==> config.mk <==
export PLATFORM = ihp-sg13g2
export DESIGN_NAME = muldiv_unit
export DESIGN_NICKNAME = d
export VERILOG_FILES = /design/src/rtl/muldiv_unit.sv
export SDC_FILE = /design/constraint.sdc
export NUM_CORES = 1
export LEC_CHECK = 0
export ABC_AREA = 1
export BUFFER_PORTS_ARGS = -buffer_cell sg13g2_buf_2
export CORE_ASPECT_RATIO = 1.1
export CORE_MARGIN = 20
export CORE_UTILIZATION = 55
export DETAILED_ROUTE_END_ITERATION = 6
export MAX_ROUTING_LAYER = Metal4
export PLACE_DENSITY_LB_ADDON = 0.2
export SYNTH_ARGS = -nofsm -noshare
export SYNTH_HDL_FRONTEND = slang
export SYNTH_SLANG_ARGS = --single-unit
export TNS_END_PERCENT = 1
==> constraint.sdc <==
create_clock -name clk -period 3.65 [get_ports clk]
set_input_delay 0.73 -clock clk [delete_from_list [all_inputs] [get_ports clk]]
set_output_delay 0.73 -clock clk [all_outputs]
set_load 0.1 [all_outputs]
==> src/rtl/muldiv_unit.sv <==
// Iterative multiply/divide unit: one bit per cycle, signed and unsigned.
// Optional macro MULDIV_ZERO_SKIP_EN: zero operands finish in one cycle.
module muldiv_unit #(
   parameter int WIDTH = 32
) (
   input  logic             clk,
   input  logic             reset,
   input  logic             start,
   input  logic             abort,
   input  logic [1:0]       op,
   input  logic [WIDTH-1:0] a,
   input  logic [WIDTH-1:0] b,
   output logic [WIDTH-1:0] hi,
   output logic [WIDTH-1:0] lo,
   output logic             ready,
   output logic             busy,
   output logic             div_zero
);

   localparam int CW = $clog2(WIDTH + 1);

   typedef enum logic [1:0] {
      S_IDLE,
      S_RUN,
      S_FIX,
      S_DONE
   } state_t;

   state_t             state_q, state_d;
   logic [1:0]         op_q, op_d;
   logic               sa_q, sa_d;
   logic               sb_q, sb_d;
   logic [WIDTH-1:0]   bmag_q, bmag_d;
   logic [WIDTH-1:0]   acc_hi_q, acc_hi_d;
   logic [WIDTH-1:0]   acc_lo_q, acc_lo_d;
   logic [CW-1:0]      cnt_q, cnt_d;
   logic [WIDTH-1:0]   hi_q, hi_d;
   logic [WIDTH-1:0]   lo_q, lo_d;
   logic               ready_q, ready_d;
   logic               busy_q, busy_d;
   logic               dz_q, dz_d;

   logic [WIDTH-1:0]   amag, bmag;
   logic [WIDTH:0]     sum, r2, diff;
   logic [2*WIDTH-1:0] prod;
   logic               neg;

   // Next-state, datapath step and sign-fixup logic
   always_comb begin
      state_d  = state_q;
      op_d     = op_q;
      sa_d     = sa_q;
      sb_d     = sb_q;
      bmag_d   = bmag_q;
      acc_hi_d = acc_hi_q;
      acc_lo_d = acc_lo_q;
      cnt_d    = cnt_q;
      hi_d     = hi_q;
      lo_d     = lo_q;
      dz_d     = dz_q;

      amag = (!op[0] && a[WIDTH-1]) ? -a : a;
      bmag = (!op[0] && b[WIDTH-1]) ? -b : b;
      sum  = {1'b0, acc_hi_q} + (acc_lo_q[0] ? {1'b0, bmag_q} : '0);
      r2   = {acc_hi_q, acc_lo_q[WIDTH-1]};
      diff = r2 - {1'b0, bmag_q};
      prod = {acc_hi_q, acc_lo_q};
      neg  = !op_q[0] && (sa_q ^ sb_q);

      unique case (state_q)
         S_IDLE: begin
            if (start) begin
               op_d     = op;
               sa_d     = a[WIDTH-1];
               sb_d     = b[WIDTH-1];
               bmag_d   = bmag;
               acc_hi_d = '0;
               acc_lo_d = amag;
               cnt_d    = '0;
               state_d  = S_RUN;
               if (op[1] && b == '0) begin
                  hi_d    = a;
                  lo_d    = '0;
                  dz_d    = 1'b1;
                  state_d = S_DONE;
               end
`ifdef MULDIV_ZERO_SKIP_EN
               else if ((!op[1] && (a == '0 || b == '0)) ||
                        (op[1] && a == '0)) begin
                  hi_d    = '0;
                  lo_d    = '0;
                  dz_d    = 1'b0;
                  state_d = S_DONE;
               end
`endif
            end
         end
         S_RUN: begin
            if (!op_q[1]) begin
               acc_hi_d = sum[WIDTH:1];
               acc_lo_d = {sum[0], acc_lo_q[WIDTH-1:1]};
            end else if (!diff[WIDTH]) begin
               acc_hi_d = diff[WIDTH-1:0];
               acc_lo_d = {acc_lo_q[WIDTH-2:0], 1'b1};
            end else begin
               acc_hi_d = r2[WIDTH-1:0];
               acc_lo_d = {acc_lo_q[WIDTH-2:0], 1'b0};
            end
            cnt_d = cnt_q + 1'b1;
            if (cnt_q == CW'(WIDTH - 1))
               state_d = S_FIX;
            if (abort)
               state_d = S_IDLE;
         end
         S_FIX: begin
            if (abort) begin
               state_d = S_IDLE;
            end else begin
               if (!op_q[1]) begin
                  {hi_d, lo_d} = neg ? -prod : prod;
               end else begin
                  lo_d = neg ? -acc_lo_q : acc_lo_q;
                  hi_d = (!op_q[0] && sa_q) ? -acc_hi_q : acc_hi_q;
               end
               dz_d    = 1'b0;
               state_d = S_DONE;
            end
         end
         S_DONE: begin
            state_d = S_IDLE;
         end
         default: state_d = S_IDLE;
      endcase

      ready_d = (state_d == S_DONE);
      busy_d  = (state_d != S_IDLE);
   end

   // State and registered outputs, synchronous active-low reset
   always_ff @(posedge clk) begin
      if (!reset) begin
         state_q  <= S_IDLE;
         op_q     <= '0;
         sa_q     <= 1'b0;
         sb_q     <= 1'b0;
         bmag_q   <= '0;
         acc_hi_q <= '0;
         acc_lo_q <= '0;
         cnt_q    <= '0;
         hi_q     <= '0;
         lo_q     <= '0;
         ready_q  <= 1'b0;
         busy_q   <= 1'b0;
         dz_q     <= 1'b0;
      end else begin
         state_q  <= state_d;
         op_q     <= op_d;
         sa_q     <= sa_d;
         sb_q     <= sb_d;
         bmag_q   <= bmag_d;
         acc_hi_q <= acc_hi_d;
         acc_lo_q <= acc_lo_d;
         cnt_q    <= cnt_d;
         hi_q     <= hi_d;
         lo_q     <= lo_d;
         ready_q  <= ready_d;
         busy_q   <= busy_d;
         dz_q     <= dz_d;
      end
   end

   assign hi       = hi_q;
   assign lo       = lo_q;
   assign ready    = ready_q;
   assign busy     = busy_q;
   assign div_zero = dz_q;

endmodule

==> load_flow_metrics.sql, run 1 <==
INSERT INTO impl_metrics (metric_group, metric, value, unit) VALUES
('synth', 'synth.area.top_cells', 'dfrbpq_1 (32%), a21oi_1 (11%), nand2_1 (9.5%), o21ai_1 (8.7%), buf_8 (4.7%)', ''),
('power', 'leakagePower', '1.20', 'uW'),
('floorplan', 'die_area', '68200', 'um2'),
('place', 'place.detailed.hpwl', '50800', 'um'),
('place', 'place.port_buffers', '136', ''),
('floorplan', 'floorplan.rows', '60', ''),
('worst_setup_path', 'criticalPathCategory', 'reg2reg', ''),
('floorplan', 'taps', '0', ''),
('sta', 'final_critical_path_time_including_i_o_delays_and_setup', '3.76', 'ns'),
('sta', 'fin_skew', '0.0128', 'ns'),
('sta', 'finalSetupTns', '-0.330', 'ns'),
('worst_setup_path', 'critPathMaxStageDelay', '0.22', 'ns'),
('status', 'failed_checks', 'max-fanout violations, negative setup slack', ''),
('clock_network', 'cts_max_level', '5', ''),
('place', 'gp_congestion', '0.621', ''),
('detailed_routing', 'detail_route.first_pass.iterations', '5', ''),
('detailed_routing', 'viasPerCell', '5.92', ''),
('global_routing', 'overflow', '0', ''),
('synth', 'combinational_family_with_the_most_area_after_synthesis', 'simple AND/OR/NAND/NOR gates', ''),
('sta', 'max_slew.worst_pin.slew', '0.379', 'ns'),
('clock_network', 'clk_latency', '0.38', 'ns'),
('synth', 'yosysWarnings', '1', ''),
('worst_setup_path', 'worstPathMaxFanout', '5', ''),
('synth', 'synthDominantAreaCellType', 'dfrbpq_1', ''),
('power', 'ir_worst_vdd', '0.00537', 'V'),
('sta', 'hold_viol', '0', ''),
('synth', 'synth.lib_cells_used.distinct', '37', ''),
('sta', 'hold_slack', '0.289', 'ns'),
('worst_setup_path', 'critical-path-slowest-cell', 'dfrbpq_2', ''),
('sta', 'setup_viol', '8', ''),
('worst_setup_path', 'crit_family', 'simple AND/OR/NAND/NOR gates', ''),
('synth', 'synth_area', '26900', 'um2'),
('synth', 'flip_flop_and_latch_count_after_synthesis', '175', ''),
('worst_setup_path', 'setup.worst_path.start_class', 'register', ''),
('synth', 'synth_seq_area_share', '0.319', ''),
('synth', 'synth.top_cells.by_count', 'nand2_1 (351), a21oi_1 (315), o21ai_1 (258), dfrbpq_1 (175), inv_1 (156)', ''),
('synth', 'synth_top_area_share', '0.319', ''),
('global_routing', 'initial_antenna_violation_count', '0', ''),
('sta', 'drv_slew', '0', ''),
('floorplan', 'dieWidth', '251', 'um'),
('clock_network', 'tritoncts_clock_tree', 'done', ''),
('detailed_routing', 'wirelength', '62400', 'um'),
('sta', 'period_share', '1.03', ''),
('worst_setup_path', 'timing.critical_path.to_type', 'register', ''),
('detailed_routing', 'ant_nets', '0', ''),
('finish', 'layout.nets', '2672', ''),
('flow_run', 'cap_viol_max_count', '0', ''),
('sta', 'number_of_max_fanout_violations_in_the_final_report', '1', ''),
('sta', 'fmax', '0.266', 'GHz'),
('floorplan', 'fp.coreArea', '47800', 'um2'),
('worst_setup_path', 'critPathRequiredTime', '3.91', 'ns'),
('floorplan', 'design.portCount', '137', ''),
('detailed_routing', 'route.detailed.drc', '0', ''),
('synth', 'dominantRegCellSynth', 'dfrbpq_1', ''),
('power', 'power_density', '179', 'nW/um2'),
('synth', 'syn-instance-count', '2137', ''),
('floorplan', 'initial_core_util', '0.563', ''),
('sta', 'finalWorstSetupSlack', '-0.109', 'ns'),
('synth', 'synth-xor-area-share', '0.0583', ''),
('global_routing', 'grt_first_pass_wirelength', '95800', 'um'),
('worst_setup_path', 'crit_buf_inv', '3', ''),
('worst_setup_path', 'worst-endpoint-arrival', '4.02', 'ns'),
('synth', 'synth_simple_gate_area_share', '0.255', ''),
('floorplan', 'die_y', '272', 'um'),
('clock_network', 'post_cts_hold_buffer_count', '0', ''),
('global_routing', 'grt_usage', '0.163', ''),
('clock_network', 'clkTransAtPathRegs', '0.03', 'ns'),
('detailed_routing', 'route.vias.total', '15481', ''),
('clock_network', 'total_cts_buffers', '49', ''),
('synth', 'multiplexer_share_of_the_synthesized_area', '0.00202', ''),
('status', 'outcome', 'finished with violations', '');
-- final cells by class --
| type | count | area, um2 |
|---|---|---|
| tie | 175 | 1270 |
| fill | 2630 | 16800 |
| sequential | 175 | 8580 |
| timing repair buffer | 428 | 3670 |
| clock inverter | 15 | 81.6 |
| inverter | 191 | 1160 |
| multi-input combinational | 1582 | 14700 |
| clock buffer | 49 | 1500 |
-- final timing paths --
| check | start | endpoint | slack, ns | depth (start not counted) |
|---|---|---|---|---|
| setup / recovery | acc_lo_q[0] | hi[20] | -0.11 | 34 |
| hold / removal | lo[26] | lo[26] | 0.29 | 2 |
| setup reg to reg | acc_lo_q[0] | hi[20] | -0.11 | 34 |
| hold reg to reg | lo[26] | lo[26] | 0.29 | 2 |
-- per-layer routing --
layer,vias up,GRT usage,wire length (um)
Metal1,7980,-,-
Metal2,6844,0.303,31900
Metal3,657,0.176,26000
Metal4,0,0.00734,4410
Metal5,-,-,0
-- registers in the layout, indices dropped and copies added, names as in the netlist --
| name | cells |
|---|---|
| div_zero | 1 |
| cnt_q | 6 |
| state_q | 2 |
| bmag_q | 32 |
| busy | 1 |
| acc_hi_q | 32 |
| op_q | 2 |
| ready | 1 |
| lo | 32 |
| acc_lo_q | 32 |
| hi | 32 |
| sb_q | 1 |
| sa_q | 1 |
-- power by group --
part | internal (uW) | switching [uW]
Sequential | 2690 | 59.4
Clock | 1310 | 676
Combinational | 293 | 517
-- through the flow --
stage / area (um2) / utilization / instances
after global placement: 28900 / 0.604 / 2518
after detailed placement: 28900 / 0.604 / 2518
after floorplan: 28200 / - / 2311
after global routing: 31000 / 0.648 / 2615
after CTS: 30500 / 0.638 / 2588
final: 31000 / 0.648 / 2615
-- placed cells by master, fill, tap and decap left out, drive strengths merged, types with 25 or more instances in the layout --
cell type / n
nand3b: 27
nand2b: 42
o21ai: 258
nor2: 176
xnor2: 83
nand3: 122
tiehi: 175
dfrbpq: 175
nor2b: 30
a21oi: 322
a22oi: 35
buf: 477
xor2: 25
nand2: 364
nor3: 43
inv: 206
-- cells by family (layout without fill, tap and decap cells) --
kind of cell	after synthesis	in the layout
buffers and inverters	379	683
other	1	175
and+or+nand+nor	827	827
muxes	3	3
AOI/OAI and AO/OA	644	644
xor gates and xnor gates	108	108
DFF	175	175
-- worst reg2reg max path, delay by kind of cell (launching register included) --
kind,cells,stage delay (ns)
compound gates,4,0.47
xor+xnor,1,0.17
buf+inv,3,0.17
flops,1,0.22
simple gates,26,2.60
-- repair_timing --
action / CTS / global route
pin swaps: 1 / 23
setup endpoints to repair: 42 / 104
setup buffers: 6 / 27
gates resized for setup: 3 / 64
endpoints found under the hold margin: 0 / 0
Note: power is estimated with default switching activity, not from simulation.
==> run 2, diff against run 1 <==
SETUP_SLACK_MARGIN = 0.05   (was unset)
==> run 2 against run 1 <==
  * The flow still finishes with violations (max-fanout violations, negative setup slack)
  * Fmax rose by 0.99%
  * Clock power about the same
  * Critical path depth up 3
  * Critical path type unchanged
  * Largest power group unchanged
  * Highest routed layer unchanged
==> load_flow_metrics.sql, run 2 (synthesis results as in run 1) <==
INSERT INTO impl_metrics (metric_group, metric, value, unit) VALUES
('clock_network', 'cts_max_level', '5', ''),
('power', 'report.power.total', '5550', 'uW'),
('finish', 'area_growth', '14.9', '%'),
('worst_setup_path', 'timing.critical_path.to_type', 'register', ''),
('finish', 'post-route-util', '0.647', ''),
('floorplan', 'floorplan.rows', '60', ''),
('finish', 'layout.nets', '2671', ''),
('detailed_routing', 'routedWlPerCell', '23.8', 'um'),
('clock_network', 'clkTransAtPathRegs', '0.03', 'ns'),
('worst_hold_path', 'whs_endpoint', 'lo[26]', ''),
('floorplan', 'fp.coreArea', '47800', 'um2'),
('floorplan', 'initial_core_util', '0.563', ''),
('power', 'leakagePower', '1.20', 'uW'),
('worst_hold_path', 'hold_path.startpoint', 'lo[26]', ''),
('worst_setup_path', 'crit_family', 'simple AND/OR/NAND/NOR gates', ''),
('global_routing', 'grt_max_degree', '17', ''),
('floorplan', 'die_y', '272', 'um'),
('worst_setup_path', 'critPathRequiredTime', '3.89', 'ns'),
('clock_network', 'post_cts_hold_buffer_count', '0', ''),
('floorplan', 'dieWidth', '251', 'um'),
('detailed_routing', 'drtIter0Drc', '962', ''),
('detailed_routing', 'wirelength', '62200', 'um'),
('sta', 'finalSetupTns', '-0.361', 'ns'),
('sta', 'hold_viol', '0', ''),
('floorplan', 'taps', '0', ''),
('clock_network', 'tritoncts_clock_tree', 'done', ''),
('global_routing', 'grt_first_pass_wirelength', '95800', 'um'),
('status', 'failed_checks', 'max-fanout violations, negative setup slack', ''),
('detailed_routing', 'route.detailed.drc', '0', ''),
('global_routing', 'overflow', '0', ''),
('sta', 'period_share', '1.02', ''),
('sta', 'worst_case_headroom_to_the_max_slew_limit', '0.854', ''),
('flow_run', 'cap_viol_max_count', '0', ''),
('global_routing', 'grt_usage', '0.163', ''),
('detailed_routing', 'route.vias.total', '15411', ''),
('place', 'placedCellCount', '2518', ''),
('sta', 'number_of_max_fanout_violations_in_the_final_report', '1', ''),
('place', 'place.port_buffers', '136', ''),
('worst_setup_path', 'critical-path-slowest-cell', 'dfrbpq_2', ''),
('worst_setup_path', 'worstPathMaxFanout', '5', ''),
('finish', 'layoutNonFillerInstCount', '2614', ''),
('finish', 'postLayoutCellArea', '30900', 'um2'),
('clock_network', 'clk_latency', '0.38', 'ns'),
('worst_setup_path', 'criticalPathCategory', 'reg2reg', ''),
('worst_setup_path', 'critPathMostFrequentCell', 'nor2_2', ''),
('detailed_routing', 'ant_nets', '0', ''),
('worst_setup_path', 'r2r_slack', '-0.07', 'ns'),
('detailed_routing', 'viasPerCell', '5.90', ''),
('worst_setup_path', 'worst_setup_path_startpoint', 'acc_lo_q[0]', ''),
('finish', 'layout_common_cells', 'nand2_1 (339), a21oi_1 (311), buf_1 (259)', ''),
('clock_network', 'root_buffer', 'buf_8', ''),
('worst_setup_path', 'crit_buf_inv', '5', ''),
('finish', 'fill_cell_count', '2637', ''),
('finish', 'final_common_cell', 'nand2_1', ''),
('floorplan', 'design.portCount', '137', ''),
('finish', 'n_antenna_cell', '0', ''),
('sta', 'setup_viol', '9', ''),
('sta', 'final_critical_path_time_including_i_o_delays_and_setup', '3.72', 'ns'),
('worst_setup_path', 'worst-endpoint-arrival', '3.96', 'ns'),
('global_routing', 'grt_pass1_vias', '14686', ''),
('worst_setup_path', 'setup.worst_path.start_class', 'register', ''),
('floorplan', 'die_area', '68200', 'um2'),
('detailed_routing', 'detail_route.first_pass.iterations', '5', ''),
('clock_network', 'ctsLongestPathBuffers', '3', ''),
('worst_hold_path', 'timing.hold.worst_path_depth', '2', ''),
('clock_network', 'total_cts_buffers', '49', ''),
('clock_network', 'clock_sinks', '175', ''),
('status', 'outcome', 'finished with violations', ''),
('worst_hold_path', 'hold_path_class', 'reg2reg', ''),
('place', 'placed_area', '28900', 'um2'),
('global_routing', 'initial_antenna_violation_count', '0', ''),
('sta', 'setup_repair_after_global_routing_missed_its_margin', 'yes', ''),
('worst_setup_path', 'critPathMaxStageDelay', '0.22', 'ns'),
('sta', 'fmax', '0.269', 'GHz'),
('sta', 'drv_slew', '0', ''),
('worst_setup_path', 'reg2regPathDepth', '37', ''),
('finish', 'layout-drive-gt1-share', '0.130', ''),
('power', 'ir_worst_vdd', '0.00538', 'V'),
('sta', 'fin_skew', '0.0154', 'ns'),
('sta', 'max_slew.worst_pin.slew', '0.365', 'ns'),
('place', 'place.detailed.hpwl', '50800', 'um'),
('power', 'power_density', '180', 'nW/um2'),
('worst_setup_path', 'crit_reg_reg_startpoint', 'acc_lo_q[0]', ''),
('place', 'gp_congestion', '0.621', ''),
('worst_setup_path', 'reg2reg_to', 'hi[27]', ''),
('sta', 'finalWorstSetupSlack', '-0.0728', 'ns');
==> run 2: tightest hold or removal path: stages (launching register included) <==
cell	delay, ns
dfrbpq_1	0.18
inv_1	0.03
a21oi_1	0.05
==> run 2: worst max-delay path by stage <==
stage                  end  cells after the start
floorplan           hi[18]                     37
global route        hi[29]                     35
detailed placement   lo[4]                     38
global placement     hi[9]                     38
CTS                 hi[24]                     35
finish              hi[27]                     37
==> run 2: final cells by class <==
type	instances	area [um2]	area share
flip-flops and latches	175	8580	0.278
multi-input cells	1582	14700	0.475
inverters	191	1160	0.0375
clock buffers	49	1500	0.0486
clock inverters	15	81.6	0.00264
repair buffers	427	3640	0.118
tie cells	175	1270	0.0411
==> run 2: what timing repair did <==
action	in CTS	in global routing
hold endpoints to repair	0	0
gates resized for setup	14	48
pin swaps	6	23
setup buffers	6	26
setup endpoints to repair	69	104
==> run 2: routing by layer <==
layer | global-route usage | vias to the layer above | routed length (um)
Metal3 | 0.176 | 642 | 25900
Metal2 | 0.302 | 6795 | 31800
Metal1 | - | 7974 | -
Metal5 | - | - | 0
Metal4 | 0.00779 | 0 | 4560
==> run 2: stage by stage <==
step	hold WS (ns)	setup slack (ns)
6_report	0.288	-0.0728
3_5_place_dp	0.283	-0.467
5_1_grt	0.316	-0.355
4_1_cts	0.293	0.0342
2_1_floorplan	0.285	0.0563
3_3_place_gp	0.282	-0.374
==> run 2: where the power goes <==
part           total, uW  switching (uW)  internal, uW
sequential          2750            59.5          2690
clock               1990             677          1310
combinational        809             517           292
total               5550            1250          4300
==> run 3, diff against run 2 <==
SKIP_LAST_GASP = 1   (was unset)
==> run 3 against run 2 <==
  * The run still ends with max-fanout violations, negative setup slack unresolved
  * Register-to-register slack worse by 0.02 ns
  * Die area stayed put
  * Utilization is 0.35 points lower
  * Routed wire length hardly changed
  * Hold slack hardly changed
  * Sequential power hardly changed
  * Final cell count hardly changed
  * Critical endpoint is now hi[20]
  * Largest cell class unchanged
==> load_flow_metrics.sql, run 3 (synthesis results as in run 1) <==
INSERT INTO impl_metrics (metric_group, metric, value, unit) VALUES
('finish', 'multiInputGateArea', '14600', 'um2'),
('global_routing', 'globalRoute.busiestLayer', 'Metal2', ''),
('sta', 'setup_repair_after_global_routing_missed_its_margin', 'yes', ''),
('finish', 'area_growth', '14.3', '%'),
('clock_network', 'total_cts_buffers', '49', ''),
('clock_network', 'ctsLongestPathBuffers', '3', ''),
('finish', 'ff_latch_area', '8580', 'um2'),
('place', 'gp_congestion', '0.621', ''),
('place', 'place.port_buffers', '136', ''),
('worst_setup_path', 'critPathMostFrequentCell', 'nor2_2', ''),
('place', 'placed_area', '28900', 'um2'),
('worst_setup_path', 'worst-endpoint-arrival', '4.00', 'ns'),
('detailed_routing', 'routedWlPerCell', '23.8', 'um'),
('floorplan', 'initial_core_util', '0.563', ''),
('sta', 'final_critical_path_time_including_i_o_delays_and_setup', '3.74', 'ns'),
('detailed_routing', 'ant_nets', '0', ''),
('global_routing', 'groute.layer.metal4.usage', '0.00734', ''),
('clock_network', 'clk_latency', '0.38', 'ns'),
('sta', 'worst_case_headroom_to_the_max_slew_limit', '0.848', ''),
('finish', 'layout_common_cells', 'nand2_1 (347), a21oi_1 (314), buf_1 (268)', ''),
('finish', 'layout-drive-gt1-share', '0.119', ''),
('floorplan', 'dieWidth', '251', 'um'),
('sta', 'drv_slew', '0', ''),
('floorplan', 'fp.coreArea', '47800', 'um2'),
('floorplan', 'die_area', '68200', 'um2'),
('place', 'pre_cts_ws', '-0.467', 'ns'),
('sta', 'hold_viol', '0', ''),
('worst_setup_path', 'setup.worst_path.start_class', 'register', ''),
('power', 'leakagePower', '1.20', 'uW'),
('flow_run', 'cap_viol_max_count', '0', ''),
('status', 'failed_checks', 'max-fanout violations, negative setup slack', ''),
('worst_setup_path', 'critPathMaxStageDelay', '0.22', 'ns'),
('status', 'outcome', 'finished with violations', ''),
('detailed_routing', 'route.detailed.drc', '0', ''),
('clock_network', 'clock_sinks', '175', ''),
('clock_network', 'clkTransAtPathRegs', '0.03', 'ns'),
('worst_setup_path', 'criticalPathCategory', 'reg2reg', ''),
('finish', 'postLayoutCellArea', '30800', 'um2'),
('global_routing', 'grt_first_pass_wirelength', '95800', 'um'),
('finish', 'fill_cell_count', '2642', ''),
('sta', 'number_of_max_fanout_violations_in_the_final_report', '1', ''),
('global_routing', 'grt_pass1_vias', '14683', ''),
('finish', 'layout.nets', '2672', ''),
('finish', 'final_common_cell', 'nand2_1', ''),
('detailed_routing', 'detail_route.first_pass.iterations', '5', ''),
('worst_setup_path', 'worstPathMaxFanout', '5', ''),
('global_routing', 'overflow', '0', ''),
('clock_network', 'tritoncts_clock_tree', 'done', ''),
('detailed_routing', 'drtIter0Drc', '936', ''),
('floorplan', 'taps', '0', ''),
('power', 'power_density', '180', 'nW/um2'),
('power', 'report.power.total', '5540', 'uW'),
('floorplan', 'design.portCount', '137', ''),
('worst_setup_path', 'crit_family', 'simple AND/OR/NAND/NOR gates', ''),
('sta', 'setup_viol', '9', ''),
('detailed_routing', 'route.vias.total', '15444', ''),
('worst_setup_path', 'critPathRequiredTime', '3.91', 'ns'),
('worst_setup_path', 'crit_buf_inv', '3', ''),
('sta', 'fmax', '0.267', 'GHz'),
('floorplan', 'die_y', '272', 'um'),
('sta', 'max_slew.worst_pin.slew', '0.380', 'ns'),
('detailed_routing', 'wirelength', '62300', 'um'),
('worst_setup_path', 'timing.critical_path.to_type', 'register', ''),
('place', 'place.detailed.hpwl', '50800', 'um'),
('sta', 'finalWorstSetupSlack', '-0.0938', 'ns'),
('worst_setup_path', 'critical-path-slowest-cell', 'dfrbpq_2', ''),
('power', 'ir_worst_vdd', '0.00538', 'V'),
('sta', 'fin_skew', '0.0121', 'ns'),
('floorplan', 'floorplan.rows', '60', ''),
('global_routing', 'initial_antenna_violation_count', '0', ''),
('worst_hold_path', 'hold_path_class', 'reg2reg', ''),
('global_routing', 'grt.metal3_usage', '0.176', ''),
('global_routing', 'grt_util_metal2', '0.303', ''),
('detailed_routing', 'viasPerCell', '5.91', ''),
('clock_network', 'root_buffer', 'buf_8', ''),
('global_routing', 'grt_usage', '0.163', ''),
('clock_network', 'cts_max_level', '5', ''),
('finish', 'n_antenna_cell', '0', ''),
('global_routing', 'grt_max_degree', '17', ''),
('sta', 'period_share', '1.03', '');
[run 3: power by group]
part | internal [uW] | total [uW] | switching, uW
clock | 1310 | 1990 | 678
combinational | 286 | 799 | 513
sequential | 2690 | 2750 | 59.2
[run 3: per-stage QoR]
| step | hold WS (ns) | setup TNS (ns) | util | cells |
|---|---|---|---|---|
| 4_1_cts | 0.293 | -0.0113 | 0.638 | 2588 |
| 3_5_place_dp | 0.283 | -26.36 | 0.604 | 2518 |
| 6_report | 0.288 | -0.386 | 0.644 | 2615 |
| 3_3_place_gp | 0.282 | -21.49 | 0.604 | 2518 |
| 2_1_floorplan | 0.285 | 0 | - | 2311 |
| 5_1_grt | 0.316 | -27.93 | 0.644 | 2615 |
[run 3: what timing repair did]
item	4_1_cts	5_1_grt
hold buffers	0	0
gates resized for setup	3	18
setup buffers	6	27
setup endpoints to repair	69	104
pin swaps	1	20
[run 3: worst min-delay path, stage by stage (launching register included)]
cell and delay, ns:
dfrbpq_1 0.18, inv_1 0.03, a21oi_1 0.05
[run 3: area by class of cell]
type                       instances  area share
inverter                         191      0.0375
tie                              175      0.0413
sequential                       175       0.279
timing repair buffer             428       0.116
multi-input combinational       1582       0.475
clock buffer                      49      0.0489
clock inverter                    15     0.00265
[run 3: metal layers]
| metal | wire length [um] | up-vias |
|---|---|---|
| Metal1 | - | 7977 |
| Metal2 | 31900 | 6833 |
| Metal3 | 26000 | 634 |
| Metal4 | 4400 | 0 |
| Metal5 | 0 | - |
[run 3: worst paths after layout]
| check | from | end | cells after the start | slack (ns) |
|---|---|---|---|---|
| min reg2reg | lo[26] | lo[26] | 2 | 0.29 |
| min | lo[26] | lo[26] | 2 | 0.29 |
| max reg2reg | acc_lo_q[0] | hi[20] | 34 | -0.09 |
| max | acc_lo_q[0] | hi[20] | 34 | -0.09 |
